$ cat src/rtl/counter_load_ctrl.sv
// counter_load_ctrl: sequencer for a loadable up-counter. It accepts presets from a host,
// loads the counter, and on terminal count either stops (one-shot) or reloads (auto-reload).
// It also keeps a saturating tally of completed periods.
module counter_load_ctrl #(
  parameter int unsigned         WIDTH    = 4,
  parameter logic [WIDTH-1:0]    TERMINAL = {WIDTH{1'b1}},
  parameter int unsigned         WRAP_W   = 8
) (
  input  logic              Clk,
  input  logic              Rst,
  input  logic [WIDTH-1:0]  Preset,
  input  logic              PresetValid,
  output logic              PresetReady,
  input  logic              AutoReload,
  input  logic              Abort,
  input  logic [WIDTH-1:0]  CountIn,
  output logic [WIDTH-1:0]  DataIn,
  output logic              Load,
  output logic              Busy,
  output logic              Done,
  output logic [WRAP_W-1:0] WrapCount
);

  typedef enum logic [1:0] {IDLE, LOAD, RUN} state_t;

  state_t             state;
  state_t             state_next;
  logic [WIDTH-1:0]   shadow;
  logic [WIDTH-1:0]   pend;
  logic               pend_valid;
  logic               mode;
  logic               done;
  logic [WRAP_W-1:0]  wrap;
  logic               term;
  logic               accept;

  assign term   = (state == RUN) && (CountIn == TERMINAL);
  assign accept = PresetValid && PresetReady;

  // State register
  always_ff @(posedge Clk) begin
    if (Rst) state <= IDLE;
    else     state <= state_next;
  end

  // Next state, handshake ready and counter load strobe
  always_comb begin
    state_next  = state;
    PresetReady = 1'b0;
    Load        = 1'b0;
    case (state)
      IDLE: begin
        PresetReady = ~Rst;
        if (accept) state_next = LOAD;
      end
      LOAD: begin
        Load       = ~Abort & ~Rst;
        state_next = Abort ? IDLE : RUN;
      end
      RUN: begin
        PresetReady = ~pend_valid & ~Abort & ~Rst;
        Load        = term & mode & ~Abort & ~Rst;
        if (Abort)             state_next = IDLE;
        else if (term && !mode) state_next = IDLE;
      end
      default: state_next = IDLE;
    endcase
  end

  // Shadow/pending presets, mode, period tally and done pulse
  always_ff @(posedge Clk) begin
    if (Rst) begin
      shadow     <= '0;
      pend       <= '0;
      pend_valid <= 1'b0;
      mode       <= 1'b0;
      done       <= 1'b0;
      wrap       <= '0;
    end else begin
      done <= 1'b0;
      case (state)
        IDLE: begin
          if (accept) begin
            shadow <= Preset;
            mode   <= AutoReload;
            wrap   <= '0;
          end
        end
        LOAD: begin
          if (Abort) pend_valid <= 1'b0;
        end
        RUN: begin
          if (Abort) begin
            pend_valid <= 1'b0;
          end else begin
            // A preset taken alongside a reload waits for the next terminal
            if (accept) begin
              pend       <= Preset;
              pend_valid <= 1'b1;
            end
            if (term) begin
              if (wrap != {WRAP_W{1'b1}}) wrap <= wrap + WRAP_W'(1);
              if (mode) begin
                if (pend_valid) begin
                  shadow     <= pend;
                  pend_valid <= 1'b0;
                end
              end else begin
                done       <= 1'b1;
                pend_valid <= 1'b0;
              end
            end
          end
        end
        default: ;
      endcase
    end
  end

  assign DataIn    = shadow;
  assign Busy      = (state != IDLE);
  assign Done      = done;
  assign WrapCount = wrap;

endmodule

$ cat config.mk
export PLATFORM = ihp-sg13g2
export DESIGN_NAME = counter_load_ctrl
export DESIGN_NICKNAME = d
export VERILOG_FILES = /design/src/rtl/counter_load_ctrl.sv
export SDC_FILE = /design/constraint.sdc
export NUM_CORES = 1
export LEC_CHECK = 0
export BUFFER_PORTS_ARGS = -buffer_cell sg13g2_buf_2
export CAP_MARGIN = 20
export CORE_UTILIZATION = 40
export CTS_CLUSTER_SIZE = 5
export DETAILED_ROUTE_END_ITERATION = 8
export SLEW_MARGIN = 10
export SYNTH_ARGS = -nofsm -noshare
export SYNTH_HDL_FRONTEND = slang
export SYNTH_SLANG_ARGS = --single-unit
$ cat constraint.sdc
create_clock -name Clk -period 1.28 [get_ports Clk]
set_input_delay 0 -clock Clk [delete_from_list [all_inputs] [get_ports Clk]]
set_output_delay 0 -clock Clk [all_outputs]
set_load 0.02 [all_outputs]
==> impl_metrics.json, run 1 <==
{
  "status": "finished clean",
  "tightest_slew_ns": 0.2352,
  "syn_inst": 131,
  "vias_per_cell": 5.337,
  "synth-seq-cells": 21,
  "clock_skew_ns": 0.002735,
  "port_buffers": 28,
  "yosys.area_share.xor_xnor": 0,
  "cp_top_family": "compound AO/OA/AOI/OAI gates",
  "synth_top_area_frac": 0.4930,
  "rows": 18,
  "arrival_ns": 1.26,
  "worst-setup-path-type": "register to register",
  "min_period_ns": 1.188,
  "cp.required_ns": 1.35,
  "routed_wl_um": 3855,
  "finalHoldViolations": 0,
  "nWellTaps": 0,
  "yosysTopAreaCell": "dfrbpq_1",
  "grt-ovfl-total": 0,
  "cp_slowest_cell": "dfrbpq_1",
  "total_leakage_power_nw": 148.0,
  "synth.avg_cell_area_um2": 15.93,
  "start_kind": "register",
  "final_cell_count_no_fill": 193,
  "power_density_nw_per_um2": 499.9,
  "yosys.area_share.simple": 0.2565,
  "antenna_cells": 0,
  "ys_warn_count": 1,
  "synth_compound_area_frac": 0.1304,
  "worstSetupEndpointType": "register",
  "ys_top_cells_by_area": "dfrbpq_1 49%, mux2_1 7.8%, a21oi_1 6.5%, nor2_1 4.2%, o21ai_1 3.9%",
  "muxShareOfSynthArea": 0.07826,
  "core_um2": 4866,
  "syn_area_um2": 2087,
  "cts_root_buffer": "buf_4",
  "grt_max_degree": 9,
  "insertion_delay_ns": 0.19,
  "clockBufferDepth": 2,
  "dieHeight_um": 107.2,
  "place.gp.congestion": 0.4747,
  "area_growth_pct": 26.09,
  "vias": 1030,
  "holdCritPathClass": "input port to register",
  "fin_crit_sh": 0.9282,
  "synthMostInstantiatedCell": "dfrbpq_1",
  "yosys.cell_types.count": 22,
  "finish.utilization": 0.5406,
  "route.detailed.drc": 0,
  "maxCapViolCount": 0,
  "grt_pass1_vias": 1074,
  "drv_slew": 0,
  "antenna_found_initial": 0,
  "synth_ff_type": "dfrbpq_1",
  "cts_buffers": 5,
  "firstDrtPassIters": 4,
  "dp.cells": 183,
  "drtIter0Drc": 53,
  "crit_fanout": 8,
  "h-tree-depth": 2,
  "clock_sink_count": 21,
  "max_slew_margin": 0.9062,
  "fmax_ghz": 0.8417,
  "ys_seq_area_frac": 0.4930,
  "post-dp-hpwl_um": 3047,
  "synth_commonest_cells": "21 x dfrbpq_1, 15 x a21oi_1, 12 x nor2_1",
  "slowest_delay_ns": 0.25,
  "io_pins": 29,
  "wl_per_cell_um": 19.97,
  "cp_cell_sequence": "nor2b_2 > nand3b_1 > buf_1 > a21o_1 > mux2_1 > a21oi_1",
  "critPathBufInv": 1,
  "peakVddDrop_mv": 2.309,
  "drive_gt1_frac": 0.1865,
  "ant_nets": 0,
  "die_x_um": 107.2,
  "fin_nets": 205,
  "final-setup-viol-count": 0,
  "synth_comb_area_leader": "simple AND/OR/NAND/NOR gates",
  "clk_pin_slew_worst_paths_ns": 0.04,
  "drv_fanout": 0,
  "tns_ns": 0,
  "grtUsageTotal": 0.05203,
  "die_area_um2": 11500,
  "rsz0062_at_grt": "no",
  "start_util": 0.4288,
  "grt_pass1_wl_um": 6422,
  "cts_tree": "done"
}
cell usage in the layout (no fill, tap or decap):
cell and instances:
a21o_1 1, a21o_2 1, a21oi_1 15, a221oi_1 2
and2_1 5, and3_1 1, buf_1 9, buf_2 29
buf_4 5, dfrbpq_1 21, dlygate4sd3_1 1, inv_1 11
mux2_1 9, nand2_1 6, nand2b_1 4, nand3_1 6
nand3b_1 4, nand4_1 3, nor2_1 12, nor2b_1 5
nor2b_2 1, nor3_1 6, nor4_1 3, o21ai_1 9
or2_1 3, tiehi 21
metrics by stage:
step	cell area (um2)	total power [mW]	setup WS (ns)	hold WS, ns
4_1_cts	2620	1.326	0.07987	0.07622
2_1_floorplan	2232	0.9801	0.06007	0.05872
5_1_grt	2631	1.366	0.003546	0.07146
3_3_place_gp	2515	1.017	0.1097	0.1788
6_report	2631	1.315	0.09196	0.08327
3_5_place_dp	2515	1.019	0.1032	0.1837
kinds of logic (layout without fill, tap and decap cells):
| kind of cell | after synthesis | after routing |
|---|---|---|
| buffers and inverters | 13 | 55 |
| DFF | 21 | 21 |
| other | 1 | 21 |
| and+or+nand+nor | 59 | 59 |
| muxes | 9 | 9 |
| AOI/OAI and AO/OA | 28 | 28 |
metal layers:
layer	track usage	vias to the layer above	wire length, um
Metal1	-	576	-
Metal2	0.1359	439	2112
Metal3	0.07917	15	1653
Metal4	0	0	88
Metal5	0	-	0
power by group:
group          internal [mW]  switching [mW]
combinational         0.0436          0.0557
sequential             0.903         0.00728
clock                  0.151           0.154
total                   1.10           0.217
state kept, by name, indices dropped and copies added (netlist names):
name,count
WrapCount,8
Done,1
pend_valid,1
pend,4
mode,1
state,2
DataIn,4
tightest hold or removal path, delay by kind of cell:
kind / cells / cell delay [ns]
muxes: 1 / 0.11
buffers and inverters: 1 / 0.06
and+or+nand+nor: 1 / 0.07
final cells by class:
class / instances / area [um2]
clock inverter: 3 / 16.33
inverter: 8 / 43.55
timing repair buffer: 39 / 344.7
sequential: 21 / 1029
clock buffer: 5 / 72.58
fill: 290 / 2235
tie: 21 / 152.4
multi-input combinational: 96 / 972.5
repair_timing:
| action | CTS | global route |
|---|---|---|
| setup endpoints to repair | 0 | 7 |
| hold buffers | 1 | 0 |
| resized for setup | 0 | 1 |
| setup buffers | 0 | 1 |
| hold endpoints to repair | 1 | 0 |
path summary, 6_finish.rpt:
kind | end | slack [ns] | cells after the start | startpoint
max reg2reg | WrapCount[2]$_SDFFE_PP0P_ | 0.09 | 6 | state[1]$_SDFFE_PP0P_
max | WrapCount[2]$_SDFFE_PP0P_ | 0.09 | 6 | state[1]$_SDFFE_PP0P_
min | pend[1]$_SDFFE_PP0P_ | 0.08 | 3 | Preset[1]
min reg2reg | DataIn[1]$_SDFFE_PP0P_ | 0.30 | 2 | DataIn[1]$_SDFFE_PP0P_
(Power assumes the default switching activity.)
==> run 2, diff against run 1 <==
==> constraint.sdc (replaced) <==
create_clock -name Clk -period 1.28 [get_ports Clk]
set_input_delay 0.256 -clock Clk [delete_from_list [all_inputs] [get_ports Clk]]
set_output_delay 0.256 -clock Clk [all_outputs]
set_load 0.02 [all_outputs]
==> run 2 against run 1 <==
Global-route usage grew 0.074 points. Highest routed layer unchanged. Combinational power barely moved. Die area stayed put. Worst setup slack got worse by 0.0087 ns. Cell count up 1.6%. Fmax is 0.72% lower. Clock skew hardly changed. Sequential power hardly changed. Power is essentially flat.
==> impl_metrics.json, run 2 (synthesized netlist as in run 1, its figures left out) <==
{
  "most-common-layout-cells": "31 x buf_2, 21 x tiehi, 20 x dfrbpq_1",
  "status": "finished clean",
  "holdCritPathClass": "input port to register",
  "vias": 1037,
  "core_um2": 4866,
  "power_density_nw_per_um2": 495.6,
  "firstDrtPassIters": 4,
  "hold_buffers": 0,
  "vias_per_cell": 5.291,
  "grt_max_degree": 9,
  "die_area_um2": 11500,
  "fmax_ghz": 0.8356,
  "r2r-start": "state[1]$_SDFFE_PP0P_",
  "critical_path_cell_count": 6,
  "critPathBufInv": 1,
  "drv_slew": 0,
  "drive_gt1_frac": 0.1990,
  "drv_fanout": 0,
  "min_period_ns": 1.197,
  "place.gp.congestion": 0.4761,
  "grt-ovfl-total": 0,
  "layout_setup_ws_ns": 0.08329,
  "nWellTaps": 0,
  "cp_cell_sequence": "nor2b_2 > nand3b_1 > buf_2 > a21o_1 > mux2_1 > a21oi_1",
  "maxCapViolCount": 0,
  "finalHoldViolations": 0,
  "worstSetupEndpointType": "register",
  "total_leakage_power_nw": 147.5,
  "insertion_delay_ns": 0.19,
  "post-dp-hpwl_um": 3226,
  "grt_pass1_wl_um": 6559,
  "wl_per_cell_um": 20.82,
  "port_buffers": 28,
  "design_area_um2": 2653,
  "max_slew_margin": 0.9431,
  "start_util": 0.4288,
  "cts_resized": 0,
  "io_pins": 29,
  "fin_hold_ws_ns": 0.2396,
  "dr_wl_metal4_um": 25,
  "grt_busiest_layer": "Metal2",
  "cts_setup_buffers": 0,
  "cts_buffers": 5,
  "peakVddDrop_mv": 2.908,
  "tns_ns": 0,
  "clk_pin_slew_worst_paths_ns": 0.04,
  "antenna_found_initial": 0,
  "cp.required_ns": 1.35,
  "cp_top_family": "simple AND/OR/NAND/NOR gates",
  "r2r_slack_ns": 0.08,
  "crit_fanout": 8,
  "wl_metal3_um": 1735,
  "h-tree-depth": 2,
  "grtUsageTotal": 0.05277,
  "rows": 18,
  "grt_pass1_vias": 1093,
  "rsz0062_at_grt": "no",
  "grtUsagemetal2": 0.1384,
  "route.detailed.drc": 0,
  "placed_area_um2": 2555,
  "largest_reg_flops": 8,
  "crit_end": "WrapCount[2]$_SDFFE_PP0P_",
  "routed_wl_um": 4081,
  "clock_sink_count": 21,
  "clockBufferDepth": 2,
  "area_growth_pct": 27.13,
  "ant_nets": 0,
  "antenna_cells": 0,
  "worst-setup-path-type": "register to register",
  "final-setup-viol-count": 0,
  "reg2reg_depth": 6,
  "grtUsagemetal3": 0.07982,
  "slowest_delay_ns": 0.24,
  "cts_root_buffer": "buf_4",
  "start_kind": "register",
  "drtIter0Drc": 49,
  "tightest_slew_ns": 0.1427,
  "crit_start": "state[1]$_SDFFE_PP0P_",
  "arrival_ns": 1.26,
  "clock_skew_ns": 0.002268,
  "place_ws_ns": -0.01084,
  "r2r_end": "WrapCount[2]$_SDFFE_PP0P_",
  "fillCellCount": 293,
  "fin_crit_sh": 0.9349,
  "cts_tree": "done",
  "fin_nets": 208,
  "gr-usage-metal4": 0,
  "cp_slowest_cell": "dfrbpq_2",
  "metal2_length_um": 2320,
  "die_x_um": 107.2,
  "mostFrequentLayoutCell": "buf_2",
  "dieHeight_um": 107.2
}
-- run 2: cell types whose count changed in the layout (fill, tap and decap cells not counted), sizes merged --
cell,change
dlygate4sd3,-1
buf,+4
-- run 2: metrics by stage --
stage | std cells | util | power, mW
3_3_place_gp | 188 | 0.5250 | 1.019
4_1_cts | 196 | 0.5433 | 1.323
3_5_place_dp | 188 | 0.5250 | 1.022
6_report | 196 | 0.5451 | 1.315
2_1_floorplan | 151 | - | 0.9801
5_1_grt | 196 | 0.5451 | 1.359
-- run 2: worst min-delay path by stage --
stage,endpoint,slack (ns),depth (start not counted),from
floorplan,Done$_SDFF_PP0_,0.29,1,mode$_SDFFE_PP0P_
global placement,WrapCount[7]$_SDFFE_PP0P_,0.29,2,WrapCount[7]$_SDFFE_PP0P_
detailed placement,WrapCount[7]$_SDFFE_PP0P_,0.30,2,WrapCount[7]$_SDFFE_PP0P_
CTS,mode$_SDFFE_PP0P_,0.24,3,AutoReload
global route,mode$_SDFFE_PP0P_,0.26,3,AutoReload
finish,mode$_SDFFE_PP0P_,0.24,3,AutoReload
-- run 2: layer usage --
layer | share of wire | vias up
Metal2 | 0.57 | 449
Metal3 | 0.43 | 9
Metal1 | - | 579
Metal5 | 0 | -
Metal4 | 0.0061 | 0
-- run 2: area by class of cell --
type                    instances  area, um2  share of cell area
clock buffers                   5      72.58             0.02736
clock inverters                 3      16.33            0.006156
inverters                       8      43.55             0.01642
multi-input cells              96      976.2              0.3680
flip-flops and latches         21       1031              0.3885
tie cells                      21      152.4             0.05746
repair buffers                 42      361.1              0.1361
-- run 2: worst register-to-register path, stage delays in order, from the launching register on --
cell	delay, ns
dfrbpq_2	0.24
nor2b_2	0.15
nand3b_1	0.13
buf_2	0.13
a21o_1	0.19
mux2_1	0.15
a21oi_1	0.08
-- run 2: power breakdown --
part / switching [mW] / internal, mW
Clock: 0.152 / 0.151
Combinational: 0.0567 / 0.0436
Sequential: 0.00782 / 0.904
==> run 3, diff against run 2 <==
--- a/config.mk
+++ b/config.mk
@@ -6,10 +6,10 @@
 export NUM_CORES = 1
 export LEC_CHECK = 0
 export BUFFER_PORTS_ARGS = -buffer_cell sg13g2_buf_2
-export CAP_MARGIN = 20
 export CORE_UTILIZATION = 40
 export CTS_CLUSTER_SIZE = 5
 export DETAILED_ROUTE_END_ITERATION = 8
+export SETUP_SLACK_MARGIN = 0.3
 export SLEW_MARGIN = 10
 export SYNTH_ARGS = -nofsm -noshare
 export SYNTH_HDL_FRONTEND = slang
==> run 3 against run 2 <==
Die area did not move. Cell area is 17% higher. Critical path depth increased by 1. Combinational power is 48% higher. Global-route usage is 0.90 points higher. Clock power rose by 1%. Sequential cell count is the same. Clock-buffer cell count is the same. Worst hold slack about the same. Critical path type is now input port to output pin. Largest cell class is now multi-input gates. Largest power group unchanged.
==> impl_metrics.json, run 3 (synthesized netlist as in run 1, its figures left out) <==
{
  "status": "finished clean",
  "cts_buffers": 5,
  "drtIter0Drc": 99,
  "post-dp-hpwl_um": 3317,
  "clock_skew_ns": 0.002851,
  "drive_gt1_frac": 0.3785,
  "route.detailed.drc": 0,
  "place.gp.congestion": 0.4715,
  "reg2reg_depth": 5,
  "p_sw_frac": 0.1728,
  "largest_reg_flops": 8,
  "rsz0062_at_grt": "yes",
  "most-common-layout-cells": "32 x buf_2, 21 x tiehi, 19 x buf_1",
  "dieHeight_um": 107.2,
  "hold_path_depth": 3,
  "maxCapViolCount": 0,
  "holdCritPathClass": "input port to register",
  "worst-setup-path-type": "input port to output pin",
  "port_buffers": 28,
  "io_pins": 29,
  "cp.required_ns": 1.02,
  "multi_input_area_um2": 1105,
  "ff_latch_area_um2": 1038,
  "antenna_cells": 0,
  "area_growth_pct": 48.43,
  "peakVddDrop_mv": 5.462,
  "sequentialPowerShare": 0.667,
  "min_period_ns": 1.184,
  "total_leakage_power_nw": 127.0,
  "finalHoldViolations": 0,
  "r2r-start": "WrapCount[3]$_SDFFE_PP0P_",
  "final-setup-viol-count": 0,
  "grt-ovfl-total": 0,
  "tns_ns": 0,
  "fmax_ghz": 0.8443,
  "grt_pass1_wl_um": 7740,
  "intPower_mw": 1.131,
  "mostFrequentLayoutCell": "buf_2",
  "pwr-share-comb": 0.108,
  "grt_max_degree": 9,
  "worstSetupEndpointType": "output pin",
  "power_frac_clock": 0.225,
  "die_area_um2": 11500,
  "fin_crit_sh": 0.9253,
  "power_density_nw_per_um2": 441.3,
  "grt_pass1_vias": 1242,
  "ant_nets": 0,
  "fillCellCount": 271,
  "vias_per_cell": 5.621,
  "wl_per_cell_um": 22.95,
  "cts_root_buffer": "buf_4",
  "start_kind": "input port",
  "firstDrtPassIters": 4,
  "clock_sink_count": 21,
  "start_util": 0.4288,
  "routed_wl_um": 4912,
  "grtUsageTotal": 0.06174,
  "insertion_delay_ns": 0.19,
  "tightest_slew_ns": 0.2217,
  "vias": 1203,
  "core_um2": 4866,
  "arrival_ns": 0.93,
  "power.switching_mw": 0.2361,
  "clk_pin_slew_worst_paths_ns": 0.05,
  "fin_nets": 226,
  "nWellTaps": 0,
  "power_mw": 1.367,
  "drv_slew": 0,
  "max_slew_margin": 0.9116,
  "rows": 18,
  "cts_tree": "done",
  "h-tree-depth": 2,
  "antenna_found_initial": 0,
  "hp-start": "AutoReload",
  "hold_buffers": 0,
  "drv_fanout": 0,
  "crit_start": "CountIn[2]",
  "clockBufferDepth": 2,
  "crit_fanout": 2,
  "die_x_um": 107.2
}
-- run 3: changes by cell type in the layout (fill, tap and decap cells not counted), moves of 3 or more --
cell	previous run	this run
buf_8	0	8
nor2b_1	5	2
buf_1	11	19
nor3_2	0	5
dfrbpq_2	1	5
a21oi_1	15	8
dfrbpq_1	20	16
nor3_1	6	1
nor2b_2	1	4
nor2_1	12	7
a21oi_2	0	7
nor2_2	0	5
-- run 3: worst max-delay path: stages --
cell,delay [ns]
buf_16,0.05
nand4_1,0.16
buf_2,0.13
inv_2,0.03
nand3_1,0.10
a21oi_2,0.11
buf_8,0.10
-- run 3: routing by layer --
metal / vias to the layer above / wire length (um) / GRT usage
Metal4: 0 / 143 / 0
Metal1: 621 / - / -
Metal3: 47 / 1828 / 0.08598
Metal2: 535 / 2940 / 0.1716
Metal5: - / 0 / 0
-- run 3: final cells by class --
type,count,area share
Clock buffer,5,0.02343
Clock inverter,3,0.005272
Inverter,8,0.01640
Multi-Input combinational cell,96,0.3568
Sequential cell,21,0.3351
Tie cell,21,0.04921
Timing Repair Buffer,60,0.2138
-- run 3: what timing repair did --
action,in CTS,in global routing
pin swaps,14,8
setup buffers,15,5
resized for setup,35,21
setup endpoints to repair,19,20
-- run 3: final timing paths --
kind                                to  slack [ns]
max                               Load         0.1
min reg2reg     DataIn[1]$_SDFFE_PP0P_        0.30
max reg2reg  WrapCount[2]$_SDFFE_PP0P_        0.15
min                  mode$_SDFFE_PP0P_        0.24
-- run 3: power groups by stage --
stage / Combinational, mW / Clock [mW] / Sequential (mW)
floorplan: 0.0563 / 0 / 0.926
global placement: 0.0972 / 0 / 0.921
detailed placement: 0.0997 / 0 / 0.922
CTS: 0.124 / 0.312 / 0.911
global route: 0.160 / 0.336 / 0.912
finish: 0.148 / 0.307 / 0.912
-- run 3: through the flow --
stage / hold slack (ns) / util / cell area [um2] / instances / setup WS [ns]
after floorplan: 0.2953 / - / 2243 / 151 / 0.01921
after global placement: 0.2880 / 0.5231 / 2546 / 186 / 0.06246
after detailed placement: 0.2936 / 0.5231 / 2546 / 186 / -0.006157
after CTS: 0.2358 / 0.5999 / 2919 / 209 / 0.1620
after global routing: 0.2403 / 0.6365 / 3097 / 214 / 0.04718
final: 0.2398 / 0.6365 / 3097 / 214 / 0.09560
